This run uses the IHP SG13G2 PDK with a modified .lib file. The gates' delay, capacitance and power values were changed, so the results differ from those of the original IHP SG13G2. The other PDK files (.lef, .gds, wire RC) are unchanged.

===== src/rtl/dmem_fifo_ctl_8x16_pkg.sv =====
// Shared sizing and types for the 8x16 distributed-memory FIFO controller.
//   DMEM_DEPTH  words held in the storage array
//   DMEM_AW     storage address width
//   DMEM_DW     word width
//   DMEM_LVL_W  width of the level / high-water outputs (0..9)
//   PTR_W       pointer width: address plus one wrap bit
package dmem_fifo_ctl_8x16_pkg;

    localparam int DMEM_DEPTH = 8;
    localparam int DMEM_AW    = 3;
    localparam int DMEM_DW    = 16;
    localparam int DMEM_LVL_W = 4;
    localparam int PTR_W      = DMEM_AW + 1;

    typedef logic [DMEM_DW-1:0]    word_t;
    typedef logic [PTR_W-1:0]      ptr_t;
    typedef logic [DMEM_LVL_W-1:0] lvl_t;

    // Ring occupancy; the wrap bit makes 8 distinguishable from 0.
    function automatic lvl_t ring_cnt(input ptr_t wr, input ptr_t rd);
        return lvl_t'(wr - rd);
    endfunction

endpackage


===== src/rtl/dmem_fifo_ctl_8x16_if.sv =====
// Producer/consumer bundle for dmem_fifo_ctl_8x16.
//   slave  : the FIFO controller (takes i_*, drives o_*)
//   master : the environment (producer, consumer and stats observer)
interface dmem_fifo_ctl_8x16_if;
    import dmem_fifo_ctl_8x16_pkg::*;

    word_t       i_wr_data;
    logic        i_wr_valid;
    logic        o_wr_ready;
    word_t       o_rd_data;
    logic        o_rd_valid;
    logic        i_rd_ready;
    lvl_t        o_level;
    logic        o_almost_full;
    logic        i_stats_clr;
    lvl_t        o_hwm;
    logic [15:0] o_stall_cnt;

    modport slave (
        input  i_wr_data, i_wr_valid, i_rd_ready, i_stats_clr,
        output o_wr_ready, o_rd_data, o_rd_valid, o_level, o_almost_full,
               o_hwm, o_stall_cnt
    );

    modport master (
        output i_wr_data, i_wr_valid, i_rd_ready, i_stats_clr,
        input  o_wr_ready, o_rd_data, o_rd_valid, o_level, o_almost_full,
               o_hwm, o_stall_cnt
    );

endinterface


===== src/rtl/dmem_fifo_ctl_8x16_mem.sv =====
// xil_dmem_tp_8x16: 8x16 two-port distributed RAM, synchronous write,
// asynchronous read. No reset: contents are undefined until written.
//   clk_wr     write clock
//   i_wr_en    write strobe
//   i_wr_adr   write address
//   i_wr_data  write word
//   i_rd_adr   read address
//   o_rd_data  combinational read word
module xil_dmem_tp_8x16
    import dmem_fifo_ctl_8x16_pkg::*;
(
    input  logic               clk_wr,
    input  logic               i_wr_en,
    input  logic [DMEM_AW-1:0] i_wr_adr,
    input  word_t              i_wr_data,
    input  logic [DMEM_AW-1:0] i_rd_adr,
    output word_t              o_rd_data
);

    word_t mem [DMEM_DEPTH];

    always_ff @(posedge clk_wr) begin
        if (i_wr_en) mem[i_wr_adr] <= i_wr_data;
    end

    assign o_rd_data = mem[i_rd_adr];

endmodule


===== src/rtl/dmem_fifo_ctl_8x16.sv =====
// dmem_fifo_ctl_8x16: single-clock ring-buffer FIFO around one 8x16 distributed
// RAM with a registered output stage (holds a 9th word, hides the async read).
//   clk, rst_n   clock, asynchronous active-low reset
//   bus (slave)  write valid/ready, read valid/ready, level, almost-full, stats
// Parameter AFULL_THR: o_almost_full when o_level >= AFULL_THR (1..9).
// Optional macro DMEM_FIFO_STATS_EN adds the high-water mark and producer-stall
// counter; without it those outputs are tied to zero and i_stats_clr is unused.
module dmem_fifo_ctl_8x16
    import dmem_fifo_ctl_8x16_pkg::*;
#(
    parameter int AFULL_THR = 6
) (
    input  logic                   clk,
    input  logic                   rst_n,
    dmem_fifo_ctl_8x16_if.slave    bus
);

    localparam lvl_t AFULL_L = lvl_t'(AFULL_THR);

    ptr_t  wr_ptr, rd_ptr;
    logic  wr_ready_q, rd_valid_q, afull_q;
    word_t rd_data_q, mem_rd;
    lvl_t  level_q;

    logic  push, pop, load, rd_valid_nxt;
    ptr_t  wr_ptr_nxt, rd_ptr_nxt;
    lvl_t  mem_cnt, mem_cnt_nxt, level_nxt;

    assign push    = bus.i_wr_valid & wr_ready_q;
    assign pop     = rd_valid_q & bus.i_rd_ready;
    assign mem_cnt = ring_cnt(wr_ptr, rd_ptr);
    // Load only from words present at the start of the cycle, so a word is
    // never read from the address being written in the same cycle.
    assign load    = (mem_cnt != '0) & (~rd_valid_q | pop);

    assign wr_ptr_nxt   = wr_ptr + ptr_t'(push);
    assign rd_ptr_nxt   = rd_ptr + ptr_t'(load);
    assign mem_cnt_nxt  = ring_cnt(wr_ptr_nxt, rd_ptr_nxt);
    assign rd_valid_nxt = load | (rd_valid_q & ~pop);
    assign level_nxt    = mem_cnt_nxt + lvl_t'(rd_valid_nxt);

    xil_dmem_tp_8x16 u_mem (
        .clk_wr    (clk),
        .i_wr_en   (push),
        .i_wr_adr  (wr_ptr[DMEM_AW-1:0]),
        .i_wr_data (bus.i_wr_data),
        .i_rd_adr  (rd_ptr[DMEM_AW-1:0]),
        .o_rd_data (mem_rd)
    );

    always_ff @(posedge clk or negedge rst_n) begin
        if (!rst_n) begin
            wr_ptr     <= '0;
            rd_ptr     <= '0;
            wr_ready_q <= 1'b1;
            rd_valid_q <= 1'b0;
            rd_data_q  <= '0;
            level_q    <= '0;
            afull_q    <= 1'b0;
        end else begin
            wr_ptr     <= wr_ptr_nxt;
            rd_ptr     <= rd_ptr_nxt;
            wr_ready_q <= (mem_cnt_nxt != lvl_t'(DMEM_DEPTH));
            rd_valid_q <= rd_valid_nxt;
            if (load) rd_data_q <= mem_rd;
            level_q    <= level_nxt;
            afull_q    <= (level_nxt >= AFULL_L);
        end
    end

    assign bus.o_wr_ready    = wr_ready_q;
    assign bus.o_rd_valid    = rd_valid_q;
    assign bus.o_rd_data     = rd_data_q;
    assign bus.o_level       = level_q;
    assign bus.o_almost_full = afull_q;

`ifdef DMEM_FIFO_STATS_EN
    lvl_t        hwm_q;
    logic [15:0] stall_q;

    // Clear has priority over the same-cycle update.
    always_ff @(posedge clk or negedge rst_n) begin
        if (!rst_n) begin
            hwm_q   <= '0;
            stall_q <= '0;
        end else if (bus.i_stats_clr) begin
            hwm_q   <= '0;
            stall_q <= '0;
        end else begin
            if (level_q > hwm_q) hwm_q <= level_q;
            if (bus.i_wr_valid & ~wr_ready_q & (stall_q != 16'hFFFF))
                stall_q <= stall_q + 16'd1;
        end
    end

    assign bus.o_hwm       = hwm_q;
    assign bus.o_stall_cnt = stall_q;
`else
    assign bus.o_hwm       = '0;
    assign bus.o_stall_cnt = '0;
`endif

endmodule

===== src/flat_wrapper.sv =====
// flat-port wrapper written by rule: the top's interface ports become plain ports
module dmem_fifo_ctl_8x16_flat import dmem_fifo_ctl_8x16_pkg::*;
#(
    parameter int AFULL_THR = 6
)
  (clk, rst_n, bus_i_wr_data, bus_i_wr_valid, bus_i_rd_ready, bus_i_stats_clr, bus_o_wr_ready, bus_o_rd_data, bus_o_rd_valid, bus_o_level, bus_o_almost_full, bus_o_hwm, bus_o_stall_cnt);
  dmem_fifo_ctl_8x16_if bus_i ();
  input  logic clk;
  input  logic rst_n;
  input wire logic [$bits(bus_i.i_wr_data)-1:0] bus_i_wr_data;
  input wire logic [$bits(bus_i.i_wr_valid)-1:0] bus_i_wr_valid;
  input wire logic [$bits(bus_i.i_rd_ready)-1:0] bus_i_rd_ready;
  input wire logic [$bits(bus_i.i_stats_clr)-1:0] bus_i_stats_clr;
  output wire logic [$bits(bus_i.o_wr_ready)-1:0] bus_o_wr_ready;
  output wire logic [$bits(bus_i.o_rd_data)-1:0] bus_o_rd_data;
  output wire logic [$bits(bus_i.o_rd_valid)-1:0] bus_o_rd_valid;
  output wire logic [$bits(bus_i.o_level)-1:0] bus_o_level;
  output wire logic [$bits(bus_i.o_almost_full)-1:0] bus_o_almost_full;
  output wire logic [$bits(bus_i.o_hwm)-1:0] bus_o_hwm;
  output wire logic [$bits(bus_i.o_stall_cnt)-1:0] bus_o_stall_cnt;
  assign bus_i.i_wr_data = bus_i_wr_data;
  assign bus_i.i_wr_valid = bus_i_wr_valid;
  assign bus_i.i_rd_ready = bus_i_rd_ready;
  assign bus_i.i_stats_clr = bus_i_stats_clr;
  assign bus_o_wr_ready = bus_i.o_wr_ready;
  assign bus_o_rd_data = bus_i.o_rd_data;
  assign bus_o_rd_valid = bus_i.o_rd_valid;
  assign bus_o_level = bus_i.o_level;
  assign bus_o_almost_full = bus_i.o_almost_full;
  assign bus_o_hwm = bus_i.o_hwm;
  assign bus_o_stall_cnt = bus_i.o_stall_cnt;
  dmem_fifo_ctl_8x16 #(.AFULL_THR(AFULL_THR)) u_core (.clk(clk), .rst_n(rst_n), .bus(bus_i));
endmodule

===== config.mk =====
export PLATFORM = ihp-sg13g2
export DESIGN_NAME = dmem_fifo_ctl_8x16_flat
export DESIGN_NICKNAME = d
export VERILOG_FILES = /design/src/rtl/dmem_fifo_ctl_8x16_pkg.sv /design/src/rtl/dmem_fifo_ctl_8x16_if.sv /design/src/rtl/dmem_fifo_ctl_8x16_mem.sv /design/src/rtl/dmem_fifo_ctl_8x16.sv /design/src/flat_wrapper.sv
export SDC_FILE = /design/constraint.sdc
export NUM_CORES = 1
export LEC_CHECK = 0
export BUFFER_PORTS_ARGS = -buffer_cell sg13g2_buf_2
export CAP_MARGIN = 15
export CORE_MARGIN = 20
export CORE_UTILIZATION = 53
export CTS_CLUSTER_SIZE = 7
export DETAILED_ROUTE_END_ITERATION = 12
export GPL_ROUTABILITY_DRIVEN = 0
export LIB_FILES = /design/modified/sg13g2_stdcell_typ_1p20V_25C.lib
export PLACE_DENSITY = 0.79
export SKIP_LAST_GASP = 1
export SLEW_MARGIN = 20
export SYNTH_ARGS = -nofsm -noshare
export SYNTH_HDL_FRONTEND = slang
export SYNTH_SLANG_ARGS = --single-unit

===== constraint.sdc =====
create_clock -name clk -period 2.5 [get_ports clk]
set_input_delay 0.5 -clock clk [delete_from_list [all_inputs] [get_ports clk]]
set_output_delay 0.5 -clock clk [all_outputs]
set_load 0.03 [all_outputs]

===== ihp-sg13g2_excerpts/config.mk =====
# Excerpt of ihp-sg13g2/config.mk
# A value set with ?= is a default, which the design's own settings replace.
export DONT_USE_CELLS += \
sg13g2_lgcp_1 \
sg13g2_sighold \
sg13g2_slgcp_1 \
sg13g2_dfrbp_2
export MIN_ROUTING_LAYER    ?= Metal2
export MAX_ROUTING_LAYER    ?= Metal5

===== ihp-sg13g2_excerpts/tech.lef =====
# Excerpt of ihp-sg13g2/lef/sg13g2_tech.lef
LAYER Metal1
  TYPE ROUTING ;
  DIRECTION HORIZONTAL ;
  PITCH 0.42 ;
  WIDTH 0.16 ;
END Metal1
LAYER Metal2
  TYPE ROUTING ;
  DIRECTION VERTICAL ;
  PITCH 0.48 ;
  WIDTH 0.20 ;
END Metal2
LAYER Metal3
  TYPE ROUTING ;
  DIRECTION HORIZONTAL ;
  PITCH 0.42 ;
  WIDTH 0.20 ;
END Metal3
LAYER Metal4
  TYPE ROUTING ;
  DIRECTION VERTICAL ;
  PITCH 0.48 ;
  WIDTH 0.20 ;
END Metal4
LAYER Metal5
  TYPE ROUTING ;
  DIRECTION HORIZONTAL ;
  PITCH 0.42 ;
  WIDTH 0.20 ;
END Metal5
# Excerpt of ihp-sg13g2/lef/sg13g2_stdcell.lef
SITE CoreSite
  CLASS CORE ;
  SIZE 0.48 BY 3.78 ;
END CoreSite

===== ihp-sg13g2_excerpts/setRC.tcl =====
# Excerpt of ihp-sg13g2/setRC.tcl
# Resistance in kohm and capacitance in pF, per um of wire. Final timing uses extracted values instead.
set_layer_rc -layer Metal2 -resistance 2.53519E-03 -capacitance 1.69121E-04
set_layer_rc -layer Metal3 -resistance 1.54329E-03 -capacitance 1.82832E-04
set_layer_rc -layer Metal4 -resistance 6.31424E-04 -capacitance 1.66454E-04
set_layer_rc -layer Metal5 -resistance 6.84051E-04 -capacitance 8.57431E-05
set_wire_rc -signal -resistance 2.07259E-03 -capacitance 1.73072E-04
set_wire_rc -clock -resistance 2.48603E-03 -capacitance 1.44812E-04

===== ihp-sg13g2_excerpts/modified/cells.lib =====
/* Modified .lib (not the original IHP SG13G2 values) */
/* Excerpt of the modified library that the flow read. It holds, for a selection of cell families,
   the type with the most total area after synthesis of run 1. Some cells of the worst setup path
   after synthesis of run 1 are included. Delay tables are given for some arcs of that path, cut to
   the rows and columns near its slews and loads. Further tables are examples, with their first few
   index points only. Everything else is left out. */
/* /design/modified/sg13g2_stdcell_typ_1p20V_25C.lib (modified) */
library (sg13g2_stdcell_typ_1p20V_25C) {
  delay_model : table_lookup;
  capacitive_load_unit (1,pf);
  leakage_power_unit : "1pW";
  time_unit : "1ns";
  voltage_unit : "1V";
  nom_voltage : 1.2;
  power_lut_template (POWER_7x7ds1) {
    variable_1 : input_transition_time;
    variable_2 : total_output_net_capacitance;
  }
  lu_table_template (TIMING_DELAY_7x7ds1) {
    variable_1 : input_net_transition;
    variable_2 : total_output_net_capacitance;
  }
  power_lut_template (passive_POWER_7x1ds1) {
    variable_1 : input_transition_time;
  }
  cell (sg13g2_a21oi_1) {
    area : 9.072;
    cell_leakage_power : 125.925;
    pin (Y) {
      direction : "output";
      function : "!((A1*A2)+B1)";
      timing () {
        related_pin : "A1";
        timing_sense : negative_unate;
        timing_type : combinational;
        cell_rise (TIMING_DELAY_7x7ds1) {
          index_1 ("0.0186, 0.0966, 0.174");
          index_2 ("0.001, 0.0234");
          values ( \
            "0.0647361, 0.24661", \
            "0.100254, 0.291404", \
            "0.119697, 0.329064" \
          );
        }
      }
    }
    pin (A1) {
      direction : "input";
      capacitance : 0.00301392;
      rise_capacitance : 0.00298592;
      fall_capacitance : 0.00304192;
    }
    pin (A2) {
      direction : "input";
      capacitance : 0.00304949;
      rise_capacitance : 0.00309582;
      fall_capacitance : 0.00300316;
    }
    pin (B1) {
      direction : "input";
      capacitance : 0.00287829;
      rise_capacitance : 0.0029488;
      fall_capacitance : 0.00280779;
    }
  }
  cell (sg13g2_and2_1) {
    area : 9.072;
    cell_leakage_power : 194.03;
    pin (X) {
      direction : "output";
      function : "(A*B)";
      timing () {
        related_pin : "A";
        timing_sense : positive_unate;
        timing_type : combinational;
        cell_rise (TIMING_DELAY_7x7ds1) {
          index_1 ("0.0186, 0.0966, 0.174");
          index_2 ("0.001, 0.0234");
          values ( \
            "0.0808829, 0.1648", \
            "0.120154, 0.205259", \
            "0.145925, 0.232038" \
          );
        }
      }
    }
    pin (A) {
      direction : "input";
      capacitance : 0.00292394;
      rise_capacitance : 0.00292603;
      fall_capacitance : 0.00292185;
    }
    pin (B) {
      direction : "input";
      capacitance : 0.00291654;
      rise_capacitance : 0.00297792;
      fall_capacitance : 0.00285515;
    }
  }
  cell (sg13g2_buf_1) {
    area : 7.2576;
    cell_leakage_power : 92.6663;
    pin (X) {
      direction : "output";
      function : "A";
      timing () {
        related_pin : "A";
        timing_sense : positive_unate;
        timing_type : combinational;
        cell_rise (TIMING_DELAY_7x7ds1) {
          index_1 ("0.0186, 0.0966, 0.174");
          index_2 ("0.001, 0.0234");
          values ( \
            "0.0616291, 0.142991", \
            "0.102888, 0.185043", \
            "0.128697, 0.211766" \
          );
        }
      }
      internal_power () {
        related_pin : "A";
        rise_power (POWER_7x7ds1) {
          index_1 ("0.0186, 0.0966, 0.174");
          index_2 ("0.001, 0.0234, 0.039");
          values ( \
            "0.00571442, 0.00612442, 0.00611389", \
            "0.00544305, 0.00577911, 0.00585591", \
            "0.00548104, 0.00572757, 0.00573619" \
          );
        }
      }
    }
    pin (A) {
      direction : "input";
      capacitance : 0.00289714;
      rise_capacitance : 0.00293469;
      fall_capacitance : 0.00285958;
    }
  }
  cell (sg13g2_dfrbpq_1) {
    area : 48.9888;
    cell_leakage_power : 382.887;
    pin (Q) {
      direction : "output";
      function : "IQ";
      timing () {
        related_pin : "CLK";
        timing_sense : non_unate;
        timing_type : rising_edge;
        cell_rise (TIMING_DELAY_7x7ds1) {
          index_1 ("0.0186, 0.0966");
          index_2 ("0.001, 0.0234, 0.039");
          values ( \
            "0.217274, 0.307963, 0.368172", \
            "0.269497, 0.360986, 0.421356" \
          );
        }
      }
    }
    pin (CLK) {
      direction : "input";
      capacitance : 0.00337901;
      rise_capacitance : 0.00362261;
      fall_capacitance : 0.00309481;
      internal_power () {
        rise_power (passive_POWER_7x1ds1) {
          index_1 ("0.0186, 0.0966, 0.174");
          values ( \
            "0.0167911, 0.016204, 0.0162441" \
          );
        }
      }
    }
    pin (D) {
      direction : "input";
      capacitance : 0.00173194;
      rise_capacitance : 0.00171963;
      fall_capacitance : 0.00174426;
    }
    pin (RESET_B) {
      direction : "input";
      capacitance : 0.00620573;
      rise_capacitance : 0.00621784;
      fall_capacitance : 0.00619562;
    }
    ff (IQ,IQN) {
      clear : "RESET_B'";
      clocked_on : "CLK";
      next_state : "D";
    }
  }
  cell (sg13g2_inv_1) {
    area : 5.4432;
    cell_leakage_power : 93.2447;
    pin (Y) {
      direction : "output";
      function : "!(A)";
    }
    pin (A) {
      direction : "input";
      capacitance : 0.00326889;
      rise_capacitance : 0.00332789;
      fall_capacitance : 0.00320991;
    }
  }
  cell (sg13g2_inv_2) {
    area : 7.2576;
    pin (Y) {
      direction : "output";
      function : "!(A)";
      timing () {
        related_pin : "A";
        timing_sense : negative_unate;
        timing_type : combinational;
        cell_fall (TIMING_DELAY_7x7ds1) {
          index_1 ("0.174, 0.3294");
          index_2 ("0.001, 0.0468");
          values ( \
            "0.0665914, 0.234344", \
            "0.0835958, 0.312908" \
          );
        }
      }
    }
    pin (A) {
      direction : "input";
      capacitance : 0.00646936;
      rise_capacitance : 0.0065851;
      fall_capacitance : 0.00635362;
    }
  }
  cell (sg13g2_mux2_1) {
    area : 18.144;
    cell_leakage_power : 330.094;
    pin (X) {
      direction : "output";
      function : "(!S*A0)+(S*A1)";
      internal_power () {
        related_pin : "S";
        rise_power (POWER_7x7ds1) {
          index_1 ("0.0186, 0.0966");
          index_2 ("0.001, 0.0234, 0.039");
          values ( \
            "0.008986, 0.0093628, 0.00939002", \
            "0.00889558, 0.00925326, 0.00931108" \
          );
        }
      }
    }
    pin (A0) {
      direction : "input";
      capacitance : 0.00297519;
      rise_capacitance : 0.00302062;
      fall_capacitance : 0.00292975;
    }
    pin (A1) {
      direction : "input";
      capacitance : 0.00308653;
      rise_capacitance : 0.00313178;
      fall_capacitance : 0.00304128;
    }
    pin (S) {
      direction : "input";
      capacitance : 0.00540383;
      rise_capacitance : 0.00545335;
      fall_capacitance : 0.00535431;
    }
  }
  cell (sg13g2_mux2_2) {
    area : 19.9584;
    pin (X) {
      direction : "output";
      function : "(!S*A0)+(S*A1)";
      timing () {
        related_pin : "A0";
        timing_sense : positive_unate;
        timing_type : combinational;
        cell_fall (TIMING_DELAY_7x7ds1) {
          index_1 ("0.0186, 0.0966");
          index_2 ("0.001, 0.0468, 0.078");
          values ( \
            "0.210046, 0.368054, 0.438135", \
            "0.269561, 0.42798, 0.49878" \
          );
        }
      }
    }
    pin (A0) {
      direction : "input";
      capacitance : 0.00296613;
      rise_capacitance : 0.00300836;
      fall_capacitance : 0.00292388;
    }
    pin (A1) {
      direction : "input";
      capacitance : 0.00307654;
      rise_capacitance : 0.00311892;
      fall_capacitance : 0.00303416;
    }
    pin (S) {
      direction : "input";
      capacitance : 0.00539513;
      rise_capacitance : 0.0054448;
      fall_capacitance : 0.00534545;
    }
  }
  cell (sg13g2_nand2_1) {
    area : 7.2576;
    cell_leakage_power : 76.3709;
    pin (Y) {
      direction : "output";
      function : "!(A*B)";
    }
    pin (A) {
      direction : "input";
      capacitance : 0.00380943;
      rise_capacitance : 0.00386448;
      fall_capacitance : 0.00375437;
    }
    pin (B) {
      direction : "input";
      capacitance : 0.00393112;
      rise_capacitance : 0.00408676;
      fall_capacitance : 0.00377546;
    }
  }
  cell (sg13g2_nand3_1) {
    area : 9.072;
    pin (Y) {
      direction : "output";
      function : "!(A*B*C)";
      timing () {
        related_pin : "B";
        timing_sense : negative_unate;
        timing_type : combinational;
        cell_fall (TIMING_DELAY_7x7ds1) {
          index_1 ("0.174, 0.3294");
          index_2 ("0.001, 0.0234");
          values ( \
            "0.171658, 0.453208", \
            "0.212785, 0.549178" \
          );
        }
      }
    }
    pin (A) {
      direction : "input";
      capacitance : 0.0038013;
      rise_capacitance : 0.00384878;
      fall_capacitance : 0.00375382;
    }
    pin (B) {
      direction : "input";
      capacitance : 0.00397253;
      rise_capacitance : 0.00411168;
      fall_capacitance : 0.00383337;
    }
    pin (C) {
      direction : "input";
      capacitance : 0.0039325;
      rise_capacitance : 0.00409233;
      fall_capacitance : 0.00377268;
    }
  }
  cell (sg13g2_nor2_1) {
    area : 7.2576;
    cell_leakage_power : 84.582;
    pin (Y) {
      direction : "output";
      function : "!(A+B)";
    }
    pin (A) {
      direction : "input";
      capacitance : 0.00310149;
      rise_capacitance : 0.00307242;
      fall_capacitance : 0.00313056;
    }
    pin (B) {
      direction : "input";
      capacitance : 0.00297744;
      rise_capacitance : 0.00305263;
      fall_capacitance : 0.00290225;
    }
  }
  cell (sg13g2_nor4_1) {
    area : 10.8864;
    pin (Y) {
      direction : "output";
      function : "!(A+B+C+D)";
      timing () {
        related_pin : "B";
        timing_sense : negative_unate;
        timing_type : combinational;
        cell_fall (TIMING_DELAY_7x7ds1) {
          index_1 ("0.174, 0.3294");
          index_2 ("0.001, 0.0234, 0.039");
          values ( \
            "0.113709, 0.231459, 0.290442", \
            "0.150673, 0.309415, 0.383524" \
          );
        }
      }
    }
    pin (A) {
      direction : "input";
      capacitance : 0.00304648;
      rise_capacitance : 0.00301145;
      fall_capacitance : 0.00308151;
    }
    pin (B) {
      direction : "input";
      capacitance : 0.00306306;
      rise_capacitance : 0.00305375;
      fall_capacitance : 0.00307236;
    }
    pin (C) {
      direction : "input";
      capacitance : 0.00303178;
      rise_capacitance : 0.00304589;
      fall_capacitance : 0.00301765;
    }
    pin (D) {
      direction : "input";
      capacitance : 0.00288924;
      rise_capacitance : 0.00298295;
      fall_capacitance : 0.00279554;
    }
  }
  cell (sg13g2_o21ai_1) {
    area : 9.072;
    cell_leakage_power : 129.173;
    pin (Y) {
      direction : "output";
      function : "!((A1+A2)*B1)";
      timing () {
        related_pin : "A2";
        timing_sense : negative_unate;
        timing_type : combinational;
        cell_rise (TIMING_DELAY_7x7ds1) {
          index_1 ("0.0186, 0.0966, 0.174, 0.3294");
          index_2 ("0.001, 0.0234");
          values ( \
            "0.101177, 0.37431", \
            "0.152063, 0.435946", \
            "0.187778, 0.496155", \
            "0.239304, 0.608081" \
          );
        }
      }
    }
    pin (A1) {
      direction : "input";
      capacitance : 0.00320297;
      rise_capacitance : 0.00329097;
      fall_capacitance : 0.00311497;
    }
    pin (A2) {
      direction : "input";
      capacitance : 0.00317357;
      rise_capacitance : 0.00335116;
      fall_capacitance : 0.00299598;
    }
    pin (B1) {
      direction : "input";
      capacitance : 0.00304915;
      rise_capacitance : 0.00313464;
      fall_capacitance : 0.00296366;
    }
  }
  cell (sg13g2_or3_1) {
    area : 12.7008;
    cell_leakage_power : 137.773;
    pin (X) {
      direction : "output";
      function : "(A+B+C)";
      timing () {
        related_pin : "A";
        timing_sense : positive_unate;
        timing_type : combinational;
        cell_rise (TIMING_DELAY_7x7ds1) {
          index_1 ("0.0186, 0.0966");
          index_2 ("0.001, 0.0234, 0.039");
          values ( \
            "0.0871511, 0.178466, 0.237474", \
            "0.142347, 0.234194, 0.293148" \
          );
        }
      }
    }
    pin (A) {
      direction : "input";
      capacitance : 0.00347627;
      rise_capacitance : 0.00349045;
      fall_capacitance : 0.0034621;
    }
    pin (B) {
      direction : "input";
      capacitance : 0.00338702;
      rise_capacitance : 0.00343627;
      fall_capacitance : 0.00333778;
    }
    pin (C) {
      direction : "input";
      capacitance : 0.00322013;
      rise_capacitance : 0.00334918;
      fall_capacitance : 0.00309109;
    }
  }
  cell (sg13g2_tiehi) {
    area : 7.2576;
    cell_leakage_power : 70.8406;
    pin (L_HI) {
      direction : "output";
      function : "1";
    }
  }
  cell (sg13g2_xnor2_1) {
    area : 14.5152;
    cell_leakage_power : 284.36;
    pin (Y) {
      direction : "output";
      function : "!(A^B)";
      timing () {
        related_pin : "B";
        timing_sense : non_unate;
        timing_type : combinational;
        cell_rise (TIMING_DELAY_7x7ds1) {
          index_1 ("0.0966, 0.174");
          index_2 ("0.001, 0.0234");
          values ( \
            "0.0852462, 0.244332", \
            "0.105301, 0.283062" \
          );
        }
      }
    }
    pin (A) {
      direction : "input";
      capacitance : 0.0069148;
      rise_capacitance : 0.00695563;
      fall_capacitance : 0.00687398;
    }
    pin (B) {
      direction : "input";
      capacitance : 0.00625862;
      rise_capacitance : 0.00628482;
      fall_capacitance : 0.00623242;
    }
  }
}

(results with the modified .lib)
Cells and area after synthesis of run 1, for the excerpt's cell types
Instances and area: dfrbpq_1 (number 159, area of all instances 7789.2 µm²); mux2_1 (number 129, area of all instances 2340.6 µm²); buf_1 (number 68, area of all instances 493.5 µm²); a21oi_1 (number 34, area of all instances 308.4 µm²); nor2_1 (number 34, area of all instances 246.8 µm²); xnor2_1 (number 17, area of all instances 246.8 µm²); and2_1 (number 19, area of all instances 172.4 µm²); nand2_1 (number 12, area of all instances 87.1 µm²); o21ai_1 (number 6, area of all instances 54.4 µm²); inv_1 (number 9, area of all instances 49.0 µm²); nand3_1 (number 5, area of all instances 45.4 µm²); or3_1 (number 3, area of all instances 38.1 µm²); nor4_1 (number 3, area of all instances 32.7 µm²); mux2_2 (number 1, area of all instances 20.0 µm²); inv_2 (number 2, area of all instances 14.5 µm²); tiehi (number 1, area of all instances 7.3 µm²); other types (17) (number 65, area of all instances 1649.1 µm²); all cells (number 567, area of all instances 13595.1 µm²).

Cell delays on the worst setup path before layout of run 1
No wires, ideal clock.

Path type: in2reg. Input arrival: 0.5000 ns.

Arc by arc: nor2b_2 (pins B_N to Y, edges rise to rise, slew at the input 0.0000 ns, load 0.0168 pF, arc delay 0.1604 ns, output arrival 0.6604 ns); xnor2_1 (pins B to Y, edges rise to rise, slew at the input 0.1276 ns, load 0.0228 pF, arc delay 0.2558 ns, output arrival 0.9161 ns); inv_2 (pins A to Y, edges rise to fall, slew at the input 0.2508 ns, load 0.0360 pF, arc delay 0.2266 ns, output arrival 1.1427 ns); nor4_1 (pins D to Y, edges fall to rise, slew at the input 0.1636 ns, load 0.0030 pF, arc delay 0.1899 ns, output arrival 1.3326 ns); nor4_1 (pins B to Y, edges rise to fall, slew at the input 0.1825 ns, load 0.0029 pF, arc delay 0.1260 ns, output arrival 1.4586 ns); mux2_2 (pins A0 to X, edges fall to fall, slew at the input 0.0844 ns, load 0.0159 pF, arc delay 0.3119 ns, output arrival 1.7705 ns); o21ai_1 (pins A2 to Y, edges fall to rise, slew at the input 0.1013 ns, load 0.0070 pF, arc delay 0.2312 ns, output arrival 2.0017 ns); nand3_1 (pins B to Y, edges rise to fall, slew at the input 0.2007 ns, load 0.0062 pF, arc delay 0.2467 ns, output arrival 2.2484 ns); xnor2_1 (pins B to Y, edges fall to fall, slew at the input 0.1722 ns, load 0.0017 pF, arc delay 0.1440 ns, output arrival 2.3924 ns).

Data arrival time: 2.3924 ns. Required time: 2.3154 ns. Path slack: -0.0770 ns.

(results with the modified .lib)
==> flow_metrics.tcl, run 1 <==
set metrics [dict create \
    outcome "finished with violations" \
    violations "fanout limit, setup timing" \
    wl_per_cell_microns 29.2 \
    routed_wl_microns 24300 \
    cp-start-kind "flop" \
    port_buffers 42 \
    fmax_mhz 396 \
    worst_slack_ns -0.0233 \
    grt_overflow_total 0 \
    cts_tree "done" \
    drc 0 \
    clockBufferDepth 3 \
    avgSynthCellArea_sq_um 24.0 \
    start_util_pct 54.9 \
    dr.pass1.iters 4 \
    drtIter0Drc 172 \
    die_w_microns 200 \
    fin_crit_ns 2.52 \
    dr_total_vias 4935 \
    synth-simple-area-share_pct 5.95 \
    die_area_sq_um 40100 \
    dpl_cell_area_sq_um 15200 \
    drv_cap 0 \
    cp.required_ns 2.86 \
    drtAntennaViolNets 0 \
    cts_buffers 49 \
    leakagePower_nw 706 \
    skew_ns 0.0198 \
    core_sq_um 24800 \
    r2r_slack_ns -0.02 \
    grt_max_degree 17 \
    netlist_area_sq_um 13600 \
    n_antenna_cell 0 \
    synth_warnings 1 \
    synth_mux_area_share_pct 26.3 \
    clk_latency_ns 0.54 \
    rows 41 \
    synth_cells 567 \
    hold_path.class "input port to async pin" \
    first_global_vias 5335 \
    r2r_cells 9 \
    synth_xor_area_share_pct 2.03 \
    area_growth_pct 24.0 \
    fin_area_sq_um 16900 \
    synth_compound_area_share_pct 3.50 \
    yosysSeqAreaShare_pct 57.3 \
    drv_fanout 1 \
    clk_pin_slew_ns 0.04 \
    setup_viol 2 \
    post-route-period-util_pct 101 \
    cts_root_buffer "buf_8" \
    synth_comb_area_leader "multiplexers" \
    drive_gt1_share_pct 16.1 \
    mostFrequentLayoutCell "dfrbpq_1" \
    synth_cell_type_count 33 \
    cts_sinks 159 \
    die_h_microns 200 \
    hold_viol 0 \
    powerDensity_nw_per_um2 906 \
    h-tree-depth 5 \
    antenna_found_initial 0 \
    vias_per_cell 5.93 \
    worst_slew_pin_slew_ns 0.539 \
    max_slew_margin_pct 78.5 \
    pin_count 64 \
    grt_pass1_wl_microns 37400 \
    rr_startpoint "u_core.rd_ptr[3]" \
    end_kind "flop" \
    irDropWorstVdd_mv 17.7 \
    taps 0 \
    crit_path_max_fanout 5 \
    layout_common_cells "155 x dfrbpq_1, 129 x mux2_1, 128 x tiehi" \
    grtUsageTotal_pct 8.21 \
    postLayoutCoreUtil_pct 68.1 \
    ys_ff_latch 159 \
    synthFlopType "dfrbpq_1" \
    r2r-end "u_core.bus.o_level[3]" \
    crit_type "flop to flop" \
    hpwlAfterDp_microns 17500 \
    rsz0062_at_grt "true" \
    drv_slew 0 \
    cp_data_arrival_time_ns 2.88 \
    fin_nets 854 \
]
[layout make-up]
cell class | count | area, sq um
inverters | 11 | 63.5
multi-input cells | 323 | 5190
tie cells | 148 | 1070
clock buffers | 50 | 1510
fillers | 1077 | 7910
flip-flops and latches | 159 | 7800
repair buffers | 141 | 1230
[kinds of logic (layout without fill, tap and decap cells)]
| logic type | count (synthesis) | in the layout |
|---|---|---|
| mux | 162 | 162 |
| flops | 159 | 159 |
| simple gates | 93 | 93 |
| buf+inv | 83 | 202 |
| compound gates | 49 | 49 |
| xor+xnor | 19 | 19 |
| other cells | 2 | 148 |
[critical path: stages (launching register included)]
cell,delay [ns]
dfrbpq_2,0.28
xnor2_1,0.15
nand4_1,0.30
buf_2,0.22
nand3_1,0.17
nand4_1,0.41
a21oi_2,0.26
nand2b_1,0.22
nand3_1,0.18
xnor2_1,0.15
[per-stage QoR]
step / hold WS (ns) / setup WS (ns) / power [mW] / setup TNS [ns] / std cells
finish: 0.338 / -0.0233 / 15.3 / -0.0240 / 832
CTS: 0.343 / 0.0262 / 15.2 / 0 / 819
floorplan: 0.477 / -0.0553 / 11.2 / -0.0553 / 713
detailed placement: 0.438 / -0.251 / 12.2 / -0.707 / 768
global placement: 0.435 / -0.148 / 12.1 / -0.364 / 768
global route: 0.311 / -0.230 / 15.8 / -0.499 / 832
[routing by layer]
layer,GRT usage [%],vias up,routed length [microns]
Metal1,-,2529,-
Metal3,12.6,99,10100
Metal5,0,-,0
Metal4,0.112,0,561
Metal2,21.1,2307,13700
[power by group]
group	internal (mW)	switching, mW
clock network	1.92	0.995
registers	7.95	0.456
logic	2.08	1.86
[cell usage after synthesis, types with 2 or more instances]
library cell	instances	area, sq um
mux2_1	129	2340
and2_1	19	172
nand4_1	2	21.8
nand2b_1	2	18.1
xor2_1	2	29.0
a22oi_1	5	54.2
or3_1	3	38.1
dfrbpq_1	159	7790
nor4_1	3	32.7
nor2_1	34	247
a221oi_1	3	43.5
a21oi_1	34	308
mux4_1	32	1220
inv_2	2	14.5
buf_8	4	94.3
buf_1	68	494
nand2_1	12	87.1
nor3_1	4	36.3
xnor2_1	17	247
inv_1	9	49.0
o21ai_1	6	54.4
nor2b_1	3	27.2
nand3_1	5	45.4
[worst max-delay path by stage]
stage,startpoint,endpoint,depth (start not counted)
final,u_core.rd_ptr[3],u_core.bus.o_level[3],9
after global routing,u_core.wr_ptr[3],u_core.bus.o_level[3],9
after CTS,u_core.wr_ptr[0],u_core.bus.o_almost_full,10
after detailed placement,bus_i_wr_valid,u_core.bus.o_level[3],10
after global placement,bus_i_wr_valid,u_core.bus.o_level[3],10
after floorplan,bus_i_wr_valid,u_core.bus.o_level[3],9
[flip-flops by register name (all words and copies together), names as in the netlist]
signal	cells
u_core.u_mem.mem	128
u_core.wr_ptr	4
u_core.rd_ptr	4
u_core.bus.o_rd_valid	1
u_core.bus.o_rd_data	16
u_core.bus.o_almost_full	1
u_core.bus.o_level	4
u_core.bus.o_wr_ready	1
[what timing repair did]
item	in CTS	in global routing
hold buffers	0	0
pin swaps	3	21
gates resized for setup	0	15
setup buffers	1	14
cloned	0	0
setup endpoints to repair	1	3
hold endpoints to repair	0	0
Power figures use the tool's default switching activity.
==> inputs of run 2 (changes only) <==
- PLACE_DENSITY: 0.79 -> 0.85
(results with the modified .lib)
==> run 2 against run 1 <==
The flow finishes with violations (fanout limit); setup slack gained 0.031 ns; largest power group unchanged; non-clock buffer count down 5; design area fell by 0.31%; global-route usage is 0.086 points higher; fmax is 1.2% higher.
==> flow_metrics.tcl, run 2 (synthesized netlist as in run 1, its figures left out) <==
set metrics [dict create \
    grt_max_degree 17 \
    max_slew_margin_pct 76.8 \
    start_util_pct 54.9 \
    worst_slew_pin_slew_ns 0.581 \
    cts_sinks 159 \
    cp_top_family "simple AND/OR/NAND/NOR gates" \
    port_buffers 42 \
    hold_path.class "input port to async pin" \
    skew_ns 0.00500 \
    cp.required_ns 2.86 \
    crit_type "flop to flop" \
    first_global_vias 5255 \
    drv_fanout 1 \
    n_antenna_cell 0 \
    cp_data_arrival_time_ns 2.85 \
    cpPeakStageDelay_ns 0.34 \
    taps 0 \
    irDropWorstVdd_mv 7.59 \
    crit_path_max_fanout 6 \
    place_inst 768 \
    cp-start-kind "flop" \
    metal2Wirelength_microns 13600 \
    violations "fanout limit" \
    wl_metal4_microns 559 \
    core_sq_um 24800 \
    crit_chain "xnor2_1 -> nand4_1 -> buf_2 -> a21oi_1 -> nand2_1 -> mux2_2 -> o21ai_1 -> nand3_1 -> xnor2_1" \
    fin_total_pwr_mw 15.3 \
    pin_count 64 \
    clk_latency_ns 0.53 \
    powerDensity_nw_per_um2 909 \
    routed_wl_microns 24500 \
    setup_viol 0 \
    drtIter0Drc 268 \
    outcome "finished with violations" \
    clockBufferDepth 3 \
    top_layer "Metal4" \
    hpwlAfterDp_microns 17900 \
    drc 0 \
    fin_area_sq_um 16800 \
    die_h_microns 200 \
    leakagePower_nw 718 \
    post-route-period-util_pct 99.7 \
    grt_overflow_total 0 \
    drv_slew 0 \
    postLayoutCoreUtil_pct 67.9 \
    cts_tree "done" \
    clk_pin_slew_ns 0.03 \
    final_cells 827 \
    cts_hold_buf 0 \
    crit_top_cell "xnor2_1" \
    hold_viol 0 \
    dr.pass1.iters 4 \
    mostFrequentLayoutCell "dfrbpq_1" \
    grt_pass1_wl_microns 37900 \
    h-tree-depth 5 \
    end_kind "flop" \
    rows 41 \
    die_w_microns 200 \
    drv_cap 0 \
    cts_buffers 49 \
    layout_common_cells "152 x dfrbpq_1, 129 x mux2_1, 128 x tiehi" \
    largest_reg_flops 128 \
    largest_register "u_core.u_mem.mem" \
    drtAntennaViolNets 0 \
    drive_gt1_share_pct 15.4 \
    die_area_sq_um 40100 \
    worst-path-buf-inv 1 \
    fmax_mhz 401 \
    dpl_cell_area_sq_um 15200 \
    fin_nets 849 \
    rsz0062_at_grt "true" \
    area_growth_pct 23.6 \
    wl_metal3_microns 10400 \
    wl_per_cell_microns 29.7 \
    cp_slowest_cell "mux2_2" \
    antenna_found_initial 0 \
    cts_root_buffer "buf_8" \
    dr_total_vias 4925 \
    grtUsageTotal_pct 8.30 \
    vias_per_cell 5.96 \
    fin_crit_ns 2.49 \
]
==> run 2: cell types whose count changed in the layout (fill, tap and decap cells not counted), sizes merged <==
| cell | delta |
|---|---|
| buf | -5 |
==> run 2: metrics by stage <==
stage               setup TNS [ns]  setup WS, ns  hold slack [ns]
floorplan                  -0.0553       -0.0553            0.477
global placement            -0.786        -0.143            0.433
detailed placement           -1.68        -0.294            0.434
CTS                              0        0.0104            0.343
global route                -0.293        -0.119            0.337
finish                           0       0.00778            0.365
==> run 2: final cells by class <==
class / instances / area, sq um
Clock buffer: 50 / 1510
Multi-Input combinational cell: 323 / 5170
Fill cell: 1032 / 7960
Sequential cell: 159 / 7800
Timing Repair Buffer: 136 / 1180
Inverter: 11 / 63.5
Tie cell: 148 / 1070
==> run 2: worst paths after layout <==
check / start / end / slack (ns) / cells after the start
max in group asynchronous: rst_n / u_core.bus.o_rd_data[10] / 1.67 / 2
worst max-delay path: u_core.wr_ptr[0] / u_core.bus.o_level[3] / 0.008 / 9
worst min register to register: u_core.bus.o_rd_data[4] / u_core.bus.o_rd_data[4] / 0.45 / 2
worst max register to register: u_core.wr_ptr[0] / u_core.bus.o_level[3] / 0.008 / 9
min in group clk: bus_i_wr_data[8] / u_core.u_mem.mem[2][8] / 0.37 / 2
worst min-delay path: rst_n / u_core.rd_ptr[2] / 0.36 / 1
==> run 2: routing by layer <==
metal,global-route usage [%],up-vias
Metal1,-,2519
Metal2,21.6,2315
Metal3,12.6,91
Metal4,0,0
Metal5,0,-
==> run 2: timing repair <==
action | 4_1_cts | 5_1_grt
setup endpoints to repair | 1 | 3
setup buffers | 1 | 8
pin swaps | 3 | 20
gates resized for setup | 3 | 15
==> run 2: power by group <==
group | total, mW | internal [mW] | switching [mW]
clock | 2.91 | 1.92 | 0.989
combinational | 3.95 | 2.07 | 1.88
sequential | 8.43 | 7.96 | 0.468
total | 15.3 | 11.9 | 3.34
